### src/rtl/fetch_unit.sv
// MIPS R2000 instruction-fetch stage: PC, IF/ID register and a one-entry skid buffer.
// Optional build macro FETCH_MISALIGN_CHECK_EN turns misaligned redirects into exceptions.
module fetch_unit #(
  parameter logic [31:0] RESET_PC   = 32'h0000_0000,
  parameter logic [31:0] EXC_VECTOR = 32'h0000_0080
) (
  input  logic        clk,
  input  logic        rst_n,
  output logic        imem_req,
  output logic [31:0] imem_addr,
  input  logic        imem_ready,
  input  logic [31:0] imem_rdata,
  input  logic        stall,
  input  logic        redirect,
  input  logic [31:0] redirect_pc,
  input  logic        exception,
  output logic [31:0] inst_out,
  output logic [31:0] pc_out,
  output logic [31:0] pc_plus4,
  output logic        inst_valid,
  output logic [31:0] exc_pc,
  output logic        exc_misalign
);

  typedef enum logic {FETCH, HOLD} state_t;

  state_t      state;
  logic [31:0] pc;
  logic [31:0] skid_inst;
  logic [31:0] skid_pc;
  logic [31:0] redir_tgt;
  logic        misalign;

`ifdef FETCH_MISALIGN_CHECK_EN
  logic misalign_q;

  assign misalign  = redirect & (redirect_pc[1:0] != 2'b00);
  assign redir_tgt = redirect_pc;

  // Pulse only when the misaligned redirect is the event actually taken.
  always_ff @(posedge clk or negedge rst_n) begin
    if (!rst_n) misalign_q <= 1'b0;
    else        misalign_q <= misalign & ~exception;
  end
  assign exc_misalign = misalign_q;
`else
  assign misalign     = 1'b0;
  assign redir_tgt    = {redirect_pc[31:2], 2'b00};
  assign exc_misalign = 1'b0;
`endif

  // Gated by rst_n so no request leaks out while reset is held.
  assign imem_req  = rst_n & (state == FETCH);
  assign imem_addr = pc;
  assign pc_plus4  = pc_out + 32'd4;

  always_ff @(posedge clk or negedge rst_n) begin
    if (!rst_n) begin
      state      <= FETCH;
      pc         <= RESET_PC;
      inst_out   <= '0;
      pc_out     <= '0;
      inst_valid <= 1'b0;
      exc_pc     <= '0;
      skid_inst  <= '0;
      skid_pc    <= '0;
    end else if (exception || misalign) begin
      exc_pc     <= exception ? pc_out : redirect_pc;
      pc         <= EXC_VECTOR;
      inst_out   <= '0;
      inst_valid <= 1'b0;
      state      <= FETCH;
    end else if (redirect) begin
      pc         <= redir_tgt;
      inst_out   <= '0;
      inst_valid <= 1'b0;
      state      <= FETCH;
    end else begin
      case (state)
        FETCH: begin
          if (imem_ready) begin
            pc <= pc + 32'd4;
            if (!stall) begin
              inst_out   <= imem_rdata;
              pc_out     <= pc;
              inst_valid <= 1'b1;
            end else begin
              skid_inst <= imem_rdata;
              skid_pc   <= pc;
              state     <= HOLD;
            end
          end else if (!stall) begin
            inst_out   <= '0;
            inst_valid <= 1'b0;
          end
        end
        HOLD: begin
          if (!stall) begin
            inst_out   <= skid_inst;
            pc_out     <= skid_pc;
            inst_valid <= 1'b1;
            state      <= FETCH;
          end
        end
        default: state <= FETCH;
      endcase
    end
  end

endmodule

### config.mk
export PLATFORM = ihp-sg13g2
export DESIGN_NAME = fetch_unit
export DESIGN_NICKNAME = d
export VERILOG_FILES = /design/src/rtl/fetch_unit.sv
export SDC_FILE = /design/constraint.sdc
export NUM_CORES = 1
export LEC_CHECK = 0
export BUFFER_PORTS_ARGS = -buffer_cell sg13g2_buf_2
export CAP_MARGIN = 20
export CORE_MARGIN = 20
export CORE_UTILIZATION = 40
export CTS_CLUSTER_DIAMETER = 150
export DETAILED_ROUTE_END_ITERATION = 12
export HOLD_SLACK_MARGIN = 0.02
export PLACE_DENSITY = 0.67
export SYNTH_ARGS = -nofsm -noshare
export SYNTH_HDL_FRONTEND = slang
export SYNTH_SLANG_ARGS = --single-unit
### constraint.sdc
create_clock -name clk -period 1.7 [get_ports clk]
set_input_delay 0.34 -clock clk [delete_from_list [all_inputs] [get_ports clk]]
set_output_delay 0.34 -clock clk [all_outputs]
set_load 0.005 [all_outputs]
; Yosys cells after proc, flatten, opt, wreduce, memory -nomap -nowiden
; Index checks and enable logic that the tools add are counted.
[word_totals]
word_cells = 52
output_inout_bits = 163
ff_bits = 194
[op_classes]
muxes = 26
n_eq_ne = 7
reduce_logical = 5
bitwise = 4
addsub = 2
[op_table]
columns = op, count
row1 = $mux 32, 13
row2 = $pmux 32 s2, 2
row3 = $add 32x3->32 const B, 2
row4 = $reduce_and 5->1, 2
row5 = $mux 1, 9
row6 = $ne 4x4->1 const B, 2
row7 = $ne 2x2->1 const B, 3
row8 = $ne 5x5->1 const B, 1
row9 = $pmux 1 s2, 2
row10 = $reduce_and 2->1, 2
row11 = $ne 3x3->1 const B, 1
row12 = $not 1->1, 3
row13 = $reduce_bool 3->1, 1
row14 = $and 1x1->1, 1

; Longest topological paths before layout
; Gate-level depths: netlist of run 1.
[depth]
word_depth = 5
mapped_depth = 8
depth_no_buf = 5

; Least setup slack after synthesis of run 1
; No wires, ideal clock.
[synth_timing]
path_kind = register to output
from = reg pc_out[3]
to = out pc_plus4[23]
path_buffers = 2
path_stages_with_launch = 8
path_slack_ns = 0.188
arrival_ns = 1.172
path_cell_list = dfrbpq_1 buf_8 nand4_1 buf_2 or4_2 nor2_2 and4_1 xor2_1
[synth_between]
elab_chain_len = 1
[synth_lines]
columns = item, line
row1 = from (decl), 18  ; output logic [31:0] pc_out,
row2 = from (signal assigned), 85  ; pc_out <= pc;
row3 = from (signal assigned), 100  ; pc_out <= skid_pc;
row4 = $add 32x3->32, 55  ; assign pc_plus4 = pc_out + 32'd4;
row5 = to (decl), 19  ; output logic [31:0] pc_plus4,
; No other way between the ends.

; Worst setup path after layout of run 1
[layout_timing]
from = reg pc_out[8]
to = out pc_plus4[27]
; The elaborated chain is that of the path after synthesis.

==> impl_metrics.json, run 1 <==
{
  "status": "finished, violations left",
  "violations": "max-fanout violations, negative setup slack",
  "period_share_pct": 110,
  "tightest_slew_ns": 0.432,
  "end_kind": "primary output",
  "rsz0062_at_grt": "true",
  "multiInputGateArea_sq_um": 6280,
  "grt_pass1_vias": 7680,
  "yosysUniqueCellTypes": 34,
  "fmax_mhz": 536,
  "synth-seq-cells": 186,
  "synth-seq-area-share_pct": 56.2,
  "p_switching_mw": 2.33,
  "n_antenna_cell": 0,
  "overflow": 0,
  "ys.flop_type": "dfrbpq_1",
  "first_iter_violations": 285,
  "p_leak_nw": 1330,
  "start_util_pct": 41.1,
  "cpPeakStageDelay_ns": 0.18,
  "clk_latency_ns": 0.37,
  "wl_per_cell_microns": 31.1,
  "place_area_sq_um": 18600,
  "core_area_sq_um": 39400,
  "areaGrowthSynthToFinish_pct": 25.8,
  "cap_violations": 0,
  "clockRootBuffer": "buf_8",
  "synth_cells": 835,
  "worst-path-buf-inv": 3,
  "vias": 7140,
  "power_density_nw_per_um2": 622,
  "peakVddDrop_mv": 9.06,
  "cts_made_buffers": 49,
  "antenna_found_initial": 0,
  "drtPass1Iterations": 4,
  "finClkSkew_ns": 0.00799,
  "cts.sinks": 186,
  "drv_fanout": 1,
  "finalSetupViolations": 17,
  "cpMostUsedCell": "buf_2",
  "dieArea_sq_um": 58200,
  "regArea_sq_um": 9120,
  "path_cells": "nand3_1, buf_1, nor4_2, nand4_1, buf_2, nor3_2, xor2_1, buf_2",
  "power.internal_mw": 10.4,
  "port_buffers": 221,
  "holdBufCountCts": 0,
  "synth_area_leaders": "dfrbpq_1 (56%), mux2_1 (10%), a21oi_1 (4.5%), nor2_1 (3.4%), xnor2_1 (3.2%)",
  "min_period_ns": 1.87,
  "n_fill_cell": 2185,
  "ant_nets": 0,
  "crit_family": "simple AND/OR/NAND/NOR gates",
  "clockBufferDepth": 3,
  "vias_per_cell": 5.97,
  "final_cell_area_sq_um": 20400,
  "clk_pin_slew_worst_paths_ns": 0.03,
  "p_seq_share_pct": 55.6,
  "synth_most_common_cell": "dfrbpq_1",
  "power.share.clock_pct": 32.7,
  "crit_type": "reg -> out",
  "cp-start-kind": "flip-flop",
  "drt-total-wl_microns": 37200,
  "critPathMaxFanout": 3,
  "finish.net_count": 1262,
  "crit_required_ns": 1.36,
  "dpl.cell_count": 1120,
  "nWellTaps": 0,
  "yosysWarnings": 1,
  "fin_ws_ns": -0.165,
  "grt_usage_pct": 8.29,
  "place_congestion": 0.555,
  "whs_ns": 0.151,
  "swShare_pct": 18.4,
  "drive_above_1_share_pct": 26.4,
  "die_w_microns": 241,
  "cts_max_level": 5,
  "relSlewSlack_pct": 82.8,
  "avgSynthCellArea_sq_um": 19.4,
  "critPathArrivalTime_ns": 1.53,
  "finalPower_mw": 12.7,
  "grt_max_degree": 17,
  "hold_violations": 0,
  "fin_cells": 1196,
  "cts_tree": "built",
  "hold_path_class": "in -> reg",
  "cp_slowest_cell": "dfrbpq_1",
  "ys_top_cells_by_count": "dfrbpq_1 (186), mux2_1 (92), a21oi_1 (80), nor2_1 (76), buf_1 (58)",
  "synth_top_cell_by_area": "dfrbpq_1",
  "grt_pass1_wl_microns": 55400,
  "drc_errors": 0,
  "syn_area_sq_um": 16200,
  "synth_top_area_share_pct": 56.2,
  "io_pins": 233,
  "comb_power_share_pct": 11.7,
  "dp_hpwl_microns": 29400,
  "die_y_microns": 241,
  "fin_util_pct": 51.7,
  "core.rowCount": 52,
  "slew_viol_final": 0
}
-- power by group through the flow --
stage | clock network (mW) | registers [mW] | logic, mW
final | 4.15 | 7.05 | 1.48
after global routing | 4.40 | 7.11 | 1.65
after CTS | 4.20 | 7.06 | 1.50
after detailed placement | 0 | 7.10 | 1.47
after global placement | 0 | 7.08 | 1.46
after floorplan | 0 | 7.05 | 0.712
-- worst reg2reg max path: stages (launching register included) --
cell	delay, ns
dfrbpq_1	0.25
nor2b_1	0.22
buf_1	0.20
buf_1	0.18
buf_1	0.21
a221oi_1	0.12
nor3_1	0.11
-- routing by layer --
layer / wire length [microns] / share of wire (%) / GRT usage (%)
Metal2: 18800 / 50 / 19.3
Metal3: 18000 / 48 / 14.4
Metal4: 446 / 1.2 / 0
Metal5: 7 / 0.019 / 0
-- cell families (layout without fill, tap and decap cells) --
family,count (synthesis),in the layout,synth area share (%)
buffers and inverters,98,451,5.21
other,1,9,0.0448
flip-flops,186,186,56.2
XOR/XNOR,53,53,4.75
multiplexers,93,93,10.4
AO/OA/AOI/OAI,146,146,9.41
AND/OR/NAND/NOR,258,258,13.9
-- state kept, by name (all words and copies together), names as in the netlist --
name / cells
exc_pc: 30
imem_addr: 30
inst_out: 32
inst_valid: 1
pc_out: 30
skid_inst: 32
skid_pc: 30
state: 1
-- path summary, 6_finish.rpt --
kind | startpoint | end | slack (ns) | depth (start not counted)
min in group asynchronous | rst_n | exc_pc[25]$_DFFE_PN0P_ | 0.38 | 2
worst min register to register | skid_pc[19]$_DFFE_PN0P_ | skid_pc[19]$_DFFE_PN0P_ | 0.28 | 2
worst min-delay path | redirect_pc[5] | imem_addr[5]$_DFFE_PN0P_ | 0.15 | 3
worst max-delay path | pc_out[8]$_DFFE_PN0P_ | pc_plus4[27] | -0.17 | 8
worst max register to register | state$_DFF_PN0_ | inst_out[25]$_DFFE_PN0P_ | 0.28 | 6
max in group asynchronous | rst_n | imem_addr[31]$_DFFE_PN0P_ | 0.95 | 4
-- timing repair --
| item | CTS | global route |
|---|---|---|
| pin swaps | 15 | 16 |
| setup buffers | 15 | 8 |
| setup endpoints to repair | 20 | 24 |
| resized for setup | 10 | 16 |
-- layout make-up --
cell class / count / area share, %
clock buffers: 49 / 7.38
inverters: 13 / 0.347
clock inverters: 6 / 0.160
repair buffers: 383 / 16.3
flip-flops and latches: 186 / 44.7
multi-input cells: 550 / 30.8
tie cells: 9 / 0.320
-- per-stage QoR --
stage / setup slack, ns / TNS, ns
after floorplan: 0.188 / 0
after global placement: 0.0669 / 0
after detailed placement: 0.0707 / 0
after CTS: -0.185 / -2.29
after global routing: -0.323 / -4.34
final: -0.165 / -1.75
-- layout by cell type (no fill, tap or decap), drive strengths merged --
cell and instances:
mux2 93, nor2b 26, or2 3, dfrbpq 186, a22oi 2, or4 2, tielo 9, nand2b 3
and3 4, xnor2 36, buf 432, nand3 22, o21ai 27, and4 5, nand3b 1, inv 19
a21oi 80, nand4 14, nor4 10, a21o 3, and2 6, nor3 40, a221oi 34, nor2 77
nand2 45, xor2 17
Power figures use the tool's default switching activity.
==> inputs of run 2 (changes only) <==
--- a/config.mk
+++ b/config.mk
@@ -7,7 +7,6 @@
 export LEC_CHECK = 0
 export BUFFER_PORTS_ARGS = -buffer_cell sg13g2_buf_2
 export CAP_MARGIN = 20
-export CORE_MARGIN = 20
 export CORE_UTILIZATION = 40
 export CTS_CLUSTER_DIAMETER = 150
 export DETAILED_ROUTE_END_ITERATION = 12
==> impl_metrics.json, run 2 (synthesis gave the netlist of run 1 again) <==
{
  "status": "finished, violations left",
  "violations": "max-fanout violations, negative setup slack",
  "fin_cells": 1191,
  "areaGrowthSynthToFinish_pct": 25.3,
  "drc_errors": 0,
  "r2r-start": "imem_addr[4]$_DFFE_PN0P_",
  "drive_above_1_share_pct": 25.7,
  "hold_path_class": "in -> reg",
  "reg2reg_depth": 6,
  "crit_required_ns": 1.36,
  "core.rowCount": 52,
  "clockRootBuffer": "buf_8",
  "metal3_length_microns": 17600,
  "cts_made_buffers": 49,
  "die_w_microns": 236,
  "min_period_ns": 1.89,
  "vias_per_cell": 6.06,
  "cts_tree": "built",
  "core_area_sq_um": 39400,
  "antenna_found_initial": 0,
  "io_pins": 233,
  "critPathArrivalTime_ns": 1.55,
  "holdPathEnd": "imem_addr[8]$_DFFE_PN0P_",
  "slew_viol_final": 0,
  "nWellTaps": 0,
  "relSlewSlack_pct": 84.4,
  "worstHoldPathCells": 3,
  "peakVddDrop_mv": 9.01,
  "dieArea_sq_um": 55800,
  "wl_per_cell_microns": 31.3,
  "path_cells": "nand4_1, buf_4, or4_2, nor2_2, and4_1, xor2_1, buf_2",
  "grt_max_degree": 17,
  "hold_start": "redirect_pc[8]",
  "crit_type": "reg -> out",
  "end_kind": "primary output",
  "r2r-end": "imem_addr[15]$_DFFE_PN0P_",
  "p_leak_nw": 1330,
  "rsz0062_at_grt": "true",
  "tns_ns": -2.10,
  "first_iter_violations": 372,
  "start_util_pct": 41.1,
  "drtPass1Iterations": 5,
  "whs_ns": 0.150,
  "drt-total-wl_microns": 37200,
  "final_cell_mix": "buf_2 (236), dfrbpq_1 (186), buf_1 (137)",
  "cp-start-kind": "flip-flop",
  "period_share_pct": 111,
  "metal2Wirelength_microns": 18900,
  "top_regs": "inst_out: 32 flops, skid_inst: 32 flops",
  "finish.net_count": 1257,
  "fin_ws_ns": -0.190,
  "drv_fanout": 1,
  "finalSetupViolations": 18,
  "reg2reg_slack_ns": 0.32,
  "cpPeakStageDelay_ns": 0.27,
  "grt_pass1_vias": 7707,
  "dr.max_layer_used": "Metal5",
  "tightest_slew_ns": 0.392,
  "cts_max_level": 5,
  "n_antenna_cell": 0,
  "dp_hpwl_microns": 29300,
  "overflow": 0,
  "critPathMaxFanout": 6,
  "grt_usage_pct": 8.69,
  "port_buffers": 221,
  "clk_latency_ns": 0.37,
  "cap_violations": 0,
  "power_density_nw_per_um2": 625,
  "fmax_mhz": 529,
  "clockBufferDepth": 3,
  "final_common_cell": "buf_2",
  "place_congestion": 0.523,
  "cts.sinks": 186,
  "hold_violations": 0,
  "vias": 7219,
  "grt_pass1_wl_microns": 55700,
  "dpl.cell_count": 1122,
  "finClkSkew_ns": 0.00551,
  "ant_nets": 0,
  "clk_pin_slew_worst_paths_ns": 0.03,
  "holdBufCountCts": 0,
  "finalPower_mw": 12.7,
  "cp_slowest_cell": "or4_2",
  "dr_wl_metal4_microns": 656,
  "die_y_microns": 236
}
## run 2: changes by cell type in the layout (fill, tap and decap cells not counted), sizes merged
cell	previous run	this run
buf	432	427
## run 2: through the flow
| step | area, sq um | utilization, % | setup WS (ns) |
|---|---|---|---|
| global placement | 18600 | 47.1 | 0.0518 |
| CTS | 20200 | 51.3 | -0.209 |
| finish | 20300 | 51.5 | -0.190 |
| detailed placement | 18600 | 47.1 | 0.00760 |
| floorplan | 16300 | - | 0.188 |
| global route | 20300 | 51.5 | -0.303 |
## run 2: critical path, delay by kind of cell (launching register included)
family                 cells  cell delay, ns
buffers and inverters      2            0.20
AND/OR/NAND/NOR            4            0.69
XOR/XNOR                   1            0.10
flip-flops                 1            0.18
## run 2: how the worst max path moves through the flow
stage / start / endpoint / slack (ns) / depth (start not counted)
4_1_cts: pc_out[5]$_DFFE_PN0P_ / pc_plus4[23] / -0.21 / 7
3_3_place_gp: pc_out[3]$_DFFE_PN0P_ / pc_plus4[16] / 0.05 / 7
3_5_place_dp: pc_out[3]$_DFFE_PN0P_ / pc_plus4[16] / 0.008 / 7
5_1_grt: pc_out[3]$_DFFE_PN0P_ / pc_plus4[23] / -0.30 / 7
2_1_floorplan: pc_out[3]$_DFFE_PN0P_ / pc_plus4[23] / 0.19 / 7
6_report: pc_out[3]$_DFFE_PN0P_ / pc_plus4[23] / -0.19 / 7
## run 2: layout make-up
cell class	instances	area (sq um)
Multi-Input combinational cell	550	6270
Fill cell	2227	19100
Clock inverter	6	32.7
Timing Repair Buffer	378	3240
Sequential cell	186	9110
Clock buffer	49	1500
Inverter	13	70.8
Tie cell	9	65.3
## run 2: what timing repair did
item / in CTS / in global routing
gates resized for setup: 5 / 9
endpoints found under the setup margin: 22 / 23
setup buffers: 11 / 3
pin swaps: 16 / 7
## run 2: layer usage
metal / track usage [%] / vias to the layer above
Metal3: 14.9 / 113
Metal5: 0 / -
Metal1: - / 3766
Metal4: 0 / 5
Metal2: 20.3 / 3335
## run 2: power by group
group | switching, mW | total [mW] | internal (mW)
combinational | 0.687 | 1.47 | 0.781
sequential | 0.288 | 7.05 | 6.76
clock | 1.37 | 4.17 | 2.80
